**src/rtl/regfile_pkg.sv**
```systemverilog
// Shared defaults, mask type and the lane-merge helper used by both the
// register array write path and the read bypass path of regfile_mp.
package regfile_pkg;

  localparam int DEF_DATA_W = 32;
  localparam int DEF_LANE_W = 16;
  localparam int DEF_DEPTH  = 16;
  localparam int DEF_LANES  = DEF_DATA_W / DEF_LANE_W;

  // Widest word the merge helper handles; callers zero-extend and truncate.
  localparam int MERGE_W = 256;

  typedef logic [DEF_LANES-1:0] lane_mask_t;
  typedef logic [MERGE_W-1:0]   merge_word_t;

  // Bit b takes data[b] when the lane that owns it (b / lane_w) is enabled.
  function automatic merge_word_t lane_merge(input merge_word_t old_val,
                                             input merge_word_t data,
                                             input merge_word_t mask,
                                             input int          lane_w);
    merge_word_t res;
    logic [7:0]  bi;
    logic [7:0]  li;
    res = old_val;
    for (int b = 0; b < MERGE_W; b++) begin
      bi = 8'(b);
      li = 8'(b / lane_w);
      res[bi] = mask[li] ? data[bi] : old_val[bi];
    end
    return res;
  endfunction

endpackage

```
**src/rtl/regfile_mp_scoreboard.sv**
```systemverilog
// Busy scoreboard: one flop per register, set by reservations, cleared by
// port-B writeback, plus a sticky flag for reservations on busy registers.
module rf_scoreboard
  import regfile_pkg::*;
#(
  parameter  int DEPTH    = DEF_DEPTH,
  parameter  int ZERO_REG = 0,
  localparam int ADDR_W   = $clog2(DEPTH)
) (
  input  logic              clk,
  input  logic              rst_n,
  input  logic              rsv_en,
  input  logic [ADDR_W-1:0] rsv_addr,
  input  logic              wb_en,
  input  logic [ADDR_W-1:0] wb_addr,
  output logic [DEPTH-1:0]  busy,
  output logic              rsv_err
);

  logic [DEPTH-1:0] busy_next;
  logic             rsv_live;
  logic             err_next;

  // Register 0 cannot be reserved when it is hardwired to zero.
  assign rsv_live = rsv_en && !((ZERO_REG != 0) && (rsv_addr == '0));

  genvar gi;
  for (gi = 0; gi < DEPTH; gi++) begin : g_busy
    logic set_hit;
    logic clr_hit;
    assign set_hit = rsv_live && (rsv_addr == ADDR_W'(gi));
    assign clr_hit = wb_en && (wb_addr == ADDR_W'(gi));
    // A same-cycle reservation outranks the retiring writeback.
    assign busy_next[gi] = set_hit | (busy[gi] & ~clr_hit);
  end

  assign err_next = rsv_err |
                    (rsv_live && busy[rsv_addr] && !(wb_en && (wb_addr == rsv_addr)));

  always_ff @(posedge clk or negedge rst_n) begin
    if (!rst_n) begin
      busy    <= '0;
      rsv_err <= 1'b0;
    end else begin
      busy    <= busy_next;
      rsv_err <= err_next;
    end
  end

endmodule

```
**src/rtl/regfile_mp.sv**
```systemverilog
// Multi-read, dual-write register file with per-lane write masks, optional
// same-cycle write bypass and a busy scoreboard for long-latency writes.
module regfile_mp
  import regfile_pkg::*;
#(
  parameter  int DATA_W   = DEF_DATA_W,
  parameter  int DEPTH    = DEF_DEPTH,
  parameter  int NUM_RD   = 2,
  parameter  int LANE_W   = DEF_LANE_W,
  parameter  int BYPASS   = 1,
  parameter  int ZERO_REG = 0,
  localparam int ADDR_W   = $clog2(DEPTH),
  localparam int LANES    = DATA_W / LANE_W
) (
  input  logic                     clk,
  input  logic                     rst_n,
  input  logic [NUM_RD*ADDR_W-1:0] rd_addr,
  output logic [NUM_RD*DATA_W-1:0] rd_data,
  output logic [NUM_RD-1:0]        rd_busy,
  input  logic                     wa_en,
  input  logic [ADDR_W-1:0]        wa_addr,
  input  logic [LANES-1:0]         wa_mask,
  input  logic [DATA_W-1:0]        wa_data,
  input  logic                     wb_en,
  input  logic [ADDR_W-1:0]        wb_addr,
  input  logic [LANES-1:0]         wb_mask,
  input  logic [DATA_W-1:0]        wb_data,
  input  logic                     rsv_en,
  input  logic [ADDR_W-1:0]        rsv_addr,
  output logic                     rsv_ready,
  output logic                     rsv_err
);

  function automatic logic [DATA_W-1:0] merge_fn(input logic [DATA_W-1:0] old_val,
                                                 input logic [DATA_W-1:0] data,
                                                 input logic [LANES-1:0]  mask);
    return DATA_W'(lane_merge(merge_word_t'(old_val), merge_word_t'(data),
                              merge_word_t'(mask), LANE_W));
  endfunction

  logic [DATA_W-1:0] mem       [DEPTH];
  logic [DATA_W-1:0] word_next [DEPTH];
  logic [DEPTH-1:0]  busy;

  genvar gi;
  for (gi = 0; gi < DEPTH; gi++) begin : g_word
    if ((ZERO_REG != 0) && (gi == 0)) begin : g_zero
      assign word_next[gi] = '0;
    end else begin : g_live
      logic [LANES-1:0]  mask_a;
      logic [LANES-1:0]  mask_b;
      assign mask_a = (wa_en && (wa_addr == ADDR_W'(gi))) ? wa_mask : '0;
      assign mask_b = (wb_en && (wb_addr == ADDR_W'(gi))) ? wb_mask : '0;
      // Port B is applied last so it wins on lanes both ports enable.
      assign word_next[gi] = merge_fn(merge_fn(mem[gi], wa_data, mask_a), wb_data, mask_b);
    end
  end

  always_ff @(posedge clk or negedge rst_n) begin
    if (!rst_n) begin
      for (int i = 0; i < DEPTH; i++) mem[i] <= '0;
    end else begin
      for (int i = 0; i < DEPTH; i++) mem[i] <= word_next[i];
    end
  end

  for (gi = 0; gi < NUM_RD; gi++) begin : g_rd
    logic [ADDR_W-1:0] addr;
    logic [DATA_W-1:0] fwd;
    assign addr = rd_addr[gi*ADDR_W +: ADDR_W];
    if (BYPASS != 0) begin : g_byp
      logic [LANES-1:0] byp_a;
      logic [LANES-1:0] byp_b;
      // Gated by rst_n so nothing leaks through while the array is held clear.
      assign byp_a = (rst_n && wa_en && (wa_addr == addr)) ? wa_mask : '0;
      assign byp_b = (rst_n && wb_en && (wb_addr == addr)) ? wb_mask : '0;
      assign fwd   = merge_fn(merge_fn(mem[addr], wa_data, byp_a), wb_data, byp_b);
    end else begin : g_stored
      assign fwd = mem[addr];
    end
    assign rd_data[gi*DATA_W +: DATA_W] = ((ZERO_REG != 0) && (addr == '0)) ? '0 : fwd;
    assign rd_busy[gi] = busy[addr];
  end

  rf_scoreboard #(
    .DEPTH    (DEPTH),
    .ZERO_REG (ZERO_REG)
  ) u_scoreboard (
    .clk      (clk),
    .rst_n    (rst_n),
    .rsv_en   (rsv_en),
    .rsv_addr (rsv_addr),
    .wb_en    (wb_en),
    .wb_addr  (wb_addr),
    .busy     (busy),
    .rsv_err  (rsv_err)
  );

  assign rsv_ready = ~busy[rsv_addr];

endmodule
```
**config.mk**
```make
export PLATFORM = asap7
export DESIGN_NAME = regfile_mp
export DESIGN_NICKNAME = d
export VERILOG_FILES = /design/src/rtl/regfile_pkg.sv /design/src/rtl/regfile_mp_scoreboard.sv /design/src/rtl/regfile_mp.sv
export SDC_FILE = /design/constraint.sdc
export NUM_CORES = 2
export LEC_CHECK = 0
export ABC_CLOCK_PERIOD_IN_PS = 355
export CORE_ASPECT_RATIO = 2
export CORE_MARGIN = 0.75
export CORE_UTILIZATION = 35
export CORNER = TC
export DETAILED_ROUTE_END_ITERATION = 10
export DONT_BUFFER_PORTS = 1
export GPL_ROUTABILITY_DRIVEN = 1
export GPL_TIMING_DRIVEN = 0
export PLACE_DENSITY = 0.48
export SYNTH_ARGS = -nofsm -noshare
export SYNTH_HDL_FRONTEND = slang
export SYNTH_SLANG_ARGS = --single-unit
```
**constraint.sdc**
```tcl
# times in ps, capacitances in fF
create_clock -name clk -period 355 [get_ports clk]
set_input_delay 35.5 -clock clk [delete_from_list [all_inputs] [get_ports clk]]
set_output_delay 35.5 -clock clk [all_outputs]
set_load 0.5 [all_outputs]
```
---- Word-level counts from Yosys, hierarchy flattened ----
Cells that the tools add are included.
storage, ports and cells
  bits in registers ....................... 529
  output and inout bits ................... 68
operators by class
  reductions and logical operators ........ 93
  equality and inequality tests ........... 50
  mux-type cells .......................... 1,200
  $lt $le $gt $ge ......................... 5
  bitwise gates (word level) .............. 52
operator list
  kind                                                         number
  2-to-1 mux 1 bit                                             1,155
  binary-select mux 32 bit (select 4 bit)                      2
  2-to-1 mux 32 bit                                            4
  equality test 4 bit (second input constant)                  24
  2-to-1 mux 2 bit                                             36
  nonzero test 2 bit                                           32
  logical AND 1 bit                                            57
  equality test 4 x 3 -> 1 bit (second input constant)         12
  equality test 4 x 2 -> 1 bit (second input constant)         6
  equality test 4 bit                                          5
  inverter 1 bit                                               17
  OR 1 bit                                                     17
  bitwise AND 1 bit                                            16
  less-than comparator 4 x 5 -> 1 bit (second input constant)  3
  binary-select mux 1 bit (select 4 bit)                       3
  equality test 4 x 1 -> 1 bit (second input constant)         3
  zero test 4 bit                                              3
  >= comparator 5 bit (second input constant)                  2
  inverter 4 -> 5 bit                                          2
  zero test 1 bit                                              1

---- Longest topological paths before layout ----
  depth in word-level cells ............... 6
  depth in mapped cells ................... 10
  mapped depth without buffers ............ 6

---- By module ----
Synthesis repeated with hierarchy kept, for this count alone.
second synthesis, totals
  cell total of the unflattened synthesis .. 4,618
  area total of the unflattened synthesis .. 602.927 um^2
modules (own cells, without submodules)
  module         times used  cells each  area an instance (um^2)  sequential area each (um^2)
  regfile_mp     1           4,490       586.480                  194.089
  rf_scoreboard  1           128         16.446                   6.444

---- Least setup slack after synthesis ----
OpenSTA, ideal clock, no wires.
  kind .................................... input to output
  from .................................... input rd_addr[4]
  to ...................................... output rd_data[55]
  buffers on the path ..................... 4
  data arrival time ....................... 251.4 ps
  required time ........................... 319.5 ps
  cell stages on the path ................. 8
  slack ................................... 68.1 ps
  cells stage by stage .................... BUFx3 -> BUFx4f -> BUFx3 -> BUFx2 -> OA211x2 -> OR3x1 -> AO21x1 -> OA21x2
between the ends
  longest elaborated chain between the ends .. 6
  elaborated cells on any way between the ends .. 12
RTL lines
  what                                                   RTL line           source
  start: declaration                                     regfile_mp.sv:17   input logic [NUM_RD*ADDR_W-1:0] rd_addr,
  inverter 4 -> 5 bit (not written as such)              regfile_mp.sv:77   assign fwd = merge_fn(merge_fn(mem[addr], wa_data, byp_a), wb_data, byp_b);
  binary-select mux 32 bit (select 4 bit)                regfile_mp.sv:77
  2-to-1 mux 32 bit (not written as such) (2 in series)  regfile_mp.sv:77
  2-to-1 mux 1 bit                                       regfile_pkg.sv:28  res[bi] = mask[li] ? data[bi] : old_val[bi];
  2-to-1 mux 1 bit (*)                                   regfile_pkg.sv:28
  end: declaration                                       regfile_mp.sv:18   output logic [NUM_RD*DATA_W-1:0] rd_data,
Every way passes the cells marked *; elsewhere a longest branch is shown, timed or not. The select of a mux whose other input is x is not followed.

---- Worst setup path after layout ----
  from .................................... register mem[90] (netlist name)
  to ...................................... output rd_data[58]
between the ends
  longest elaborated chain between the ends .. 5
RTL lines
  what                                                   RTL line           source
  start: declaration                                     regfile_mp.sv:41   logic [DATA_W-1:0] mem [DEPTH];
  binary-select mux 32 bit (select 4 bit)                regfile_mp.sv:77
  2-to-1 mux 32 bit (not written as such) (2 in series)  regfile_mp.sv:77
  2-to-1 mux 1 bit (2 in series)                         regfile_pkg.sv:28
No other way between the ends. The select of a mux whose other input is x is not followed.

==> flow_metrics.tcl <==
set metrics [dict create \
    status "finished with violations" \
    violations "max-slew violations, negative setup slack" \
    dieWidth_um 30.8 \
    grtUsagem2_pct 40.3 \
    diodes 0 \
    syn_avg_cell_area_um2 0.130 \
    ctsHtreeMaxLevel 1 \
    maxCapViolCount 0 \
    core_um2 1710 \
    die-area_um2 1850 \
    first_iter_violations 1951 \
    use_m3_pct 38.3 \
    cp_top_family "compound AO/OA/AOI/OAI gates" \
    post-route-util_pct 40.2 \
    min_path_type "input port to async pin" \
    synth_seq_cells 529 \
    peakVddDrop_mv 5.59 \
    pin_count 161 \
    ys_types 42 \
    endpoint_kind "output port" \
    yosysTopAreaCell "DFFASRHQNx1" \
    ys_seq_area_share_pct 33.3 \
    yosys-top-cells-count "DFFASRHQNx1 (529), BUFx2 (514), AO21x1 (504)" \
    cts_root_buf "BUFx16f" \
    fmax_mhz 2560 \
    ys_async_sr_fraction_pct 100 \
    num_vias 59200 \
    path_class "register to output port" \
    clkSlewWorstSetupHoldPaths_ps 19 \
    cpPeakStageDelay_ps 69 \
    drcViolationCount 0 \
    cts_buffer_depth 3 \
    ys_top_cells_by_area "DFFASRHQNx1 (33%), AO221x1 (11%), OA21x2 (8.3%), AO21x1 (7.3%), NOR2x1 (6.9%)" \
    clk_latency_ps 95 \
    grt_max_degree 130 \
    min_period_ps 391 \
    finClkSkew_ps 2.58 \
    dp_slack_ps -173 \
    drive_above_1_share_pct 40.8 \
    totalWireLength_um 31400 \
    crit_required_ps 320 \
    grt_pass1_vias 47200 \
    hold_viol 0 \
    grtUsagem4_pct 9.62 \
    min_period_over_period_pct 110 \
    track_usage_pct 19.3 \
    total_power_mw 7.89 \
    maxSlewViolCount 40 \
    cp-start-kind "register" \
    relSlewSlack_pct -12.2 \
    fin_ws_ps -36.3 \
    tightest_slew_ps 359 \
    port_buffers 0 \
    p_leak_nw 495 \
    cts_tree "built" \
    nets 5619 \
    numCtsBuffers 30 \
    start_util_pct 35.1 \
    rsz0062_at_grt "true" \
    dp_hpwl_um 23500 \
    gp_congestion 0.738 \
    yosys_warnings 1 \
    grt_overflow 0 \
    netlist_area_um2 602 \
    cp_slowest_cell "DFFASRHQNx1" \
    totalNegativeSetupSlack_ps -911 \
    cp.arrival_ps 356 \
    powerDensity_nw_per_um2 11400 \
    busiest_layer "M2" \
    ys.flop_type "DFFASRHQNx1" \
    rows 217 \
    syn_inst 4633 \
    drt_first_pass_iters 6 \
    chipHeight_um 60.2 \
    cp_max_fo 2 \
    ant_nets 0 \
    viasPerCell 9.72 \
    synth_most_common_cell "DFFASRHQNx1" \
    grt_pass1_wl_um 39900 \
    syn_to_final_growth_pct 14.5 \
    synth_top_area_share_pct 33.3 \
    setup_viol 64 \
    path_buf_inv 0 \
    path_cells "AND2x2, AO21x2, AO22x2, OR3x1, NAND2x1, OA21x2" \
    hold_slack_ps 8.25 \
    cts.sink_count 529 \
    wl_per_cell_um 5.16 \
]
==> registers in the layout, summed over array words and instances (netlist names) <==
register              flops
u_scoreboard.busy        16
mem                     512
u_scoreboard.rsv_err      1
==> logic make-up after synthesis <==
family	count (synthesis)	share of synthesized area (%)
AOI/OAI and AO/OA	1933	36.6
and+or+nand+nor	1481	21.7
buffers and inverters	677	8.03
DFF	529	33.3
xor gates and xnor gates	12	0.322
other	1	0.00726
==> metrics by stage <==
stage	cells	cell area (um^2)
floorplan	5161	625
global placement	5704	641
detailed placement	5708	643
CTS	6051	685
global route	6093	689
finish	6093	689
==> repair_timing <==
item                                    4_1_cts  5_1_grt
endpoints found under the setup margin       66       66
hold buffers                                183        0
setup buffers                                96       40
cloned                                        8        0
hold endpoints to repair                    558        0
pin swaps                                   152       54
==> worst reg2reg max path: stages (launching register included) <==
cell	delay, ps
DFFASRHQNx1	77
BUFx3	32
NAND2x1	10
OA211x2	28
OR3x1	17
AND4x1	37
AO21x1	22
BUFx2	18
==> worst paths after layout <==
check	start	end	slack, ps	depth (start not counted)
worst max register to register	u_scoreboard.busy[11]	u_scoreboard.rsv_err	99	7
worst min register to register	u_scoreboard.busy[4]	u_scoreboard.busy[4]	73	2
worst max-delay path	mem[90]	rd_data[58]	-36	6
max in group asynchronous	rst_n	mem[365]	78	7
worst min-delay path	rst_n	u_scoreboard.busy[2]	8	4
min in group clk	wa_data[17]	mem[305]	14	4
==> area by class of cell <==
type | count | area (um^2)
tie | 529 | 23.1
sequential | 529 | 201
clock buffer | 48 | 16.0
clock inverter | 8 | 1.24
inverter | 97 | 4.32
multi-input combinational | 3426 | 354
fill | 8912 | 1030
timing repair buffer | 333 | 30.1
tap | 543 | 15.8
buffer | 580 | 44.6
==> cells in the final DEF, fill, tap and decap left out, types with 6 or more instances in the layout <==
cell / Yosys / final
BUFx3: 54 / 190
TIEHIx1: 1 / 529
OR3x1: 134 / 134
BUFx2: 514 / 691
AO22x2: 0 / 9
OA211x2: 164 / 164
AND2x2: 449 / 448
NAND2x2: 4 / 7
AND3x1: 29 / 29
AO21x1: 504 / 501
BUFx16f: 0 / 8
OR2x2: 114 / 114
NAND2x1: 232 / 229
AND4x1: 33 / 33
BUFx6f: 6 / 13
OAI22x1: 32 / 32
AO221x1: 434 / 434
BUFx8: 0 / 7
AO22x1: 149 / 140
AO32x1: 37 / 37
BUFx4f: 4 / 8
OA21x2: 492 / 492
XNOR2x2: 10 / 10
INVx1: 94 / 92
DFFASRHQNx1: 529 / 529
OAI21x1: 6 / 6
AOI21x1: 77 / 77
BUFx24: 0 / 34
NOR2x1: 475 / 475
BUFx10: 0 / 7
OA22x2: 32 / 32
==> power breakdown <==
part	switching [mW]	internal, mW
sequential	0.628	2.32
clock	0.714	1.01
combinational	1.35	1.87
==> per-layer routing <==
metal	part of all wire (%)	routed length [um]
M2	33	10200
M3	46	14600
M4	15	4780
M5	5.3	1660
M6	0.23	71
M7	0.24	75
(Power assumes the default switching activity.)
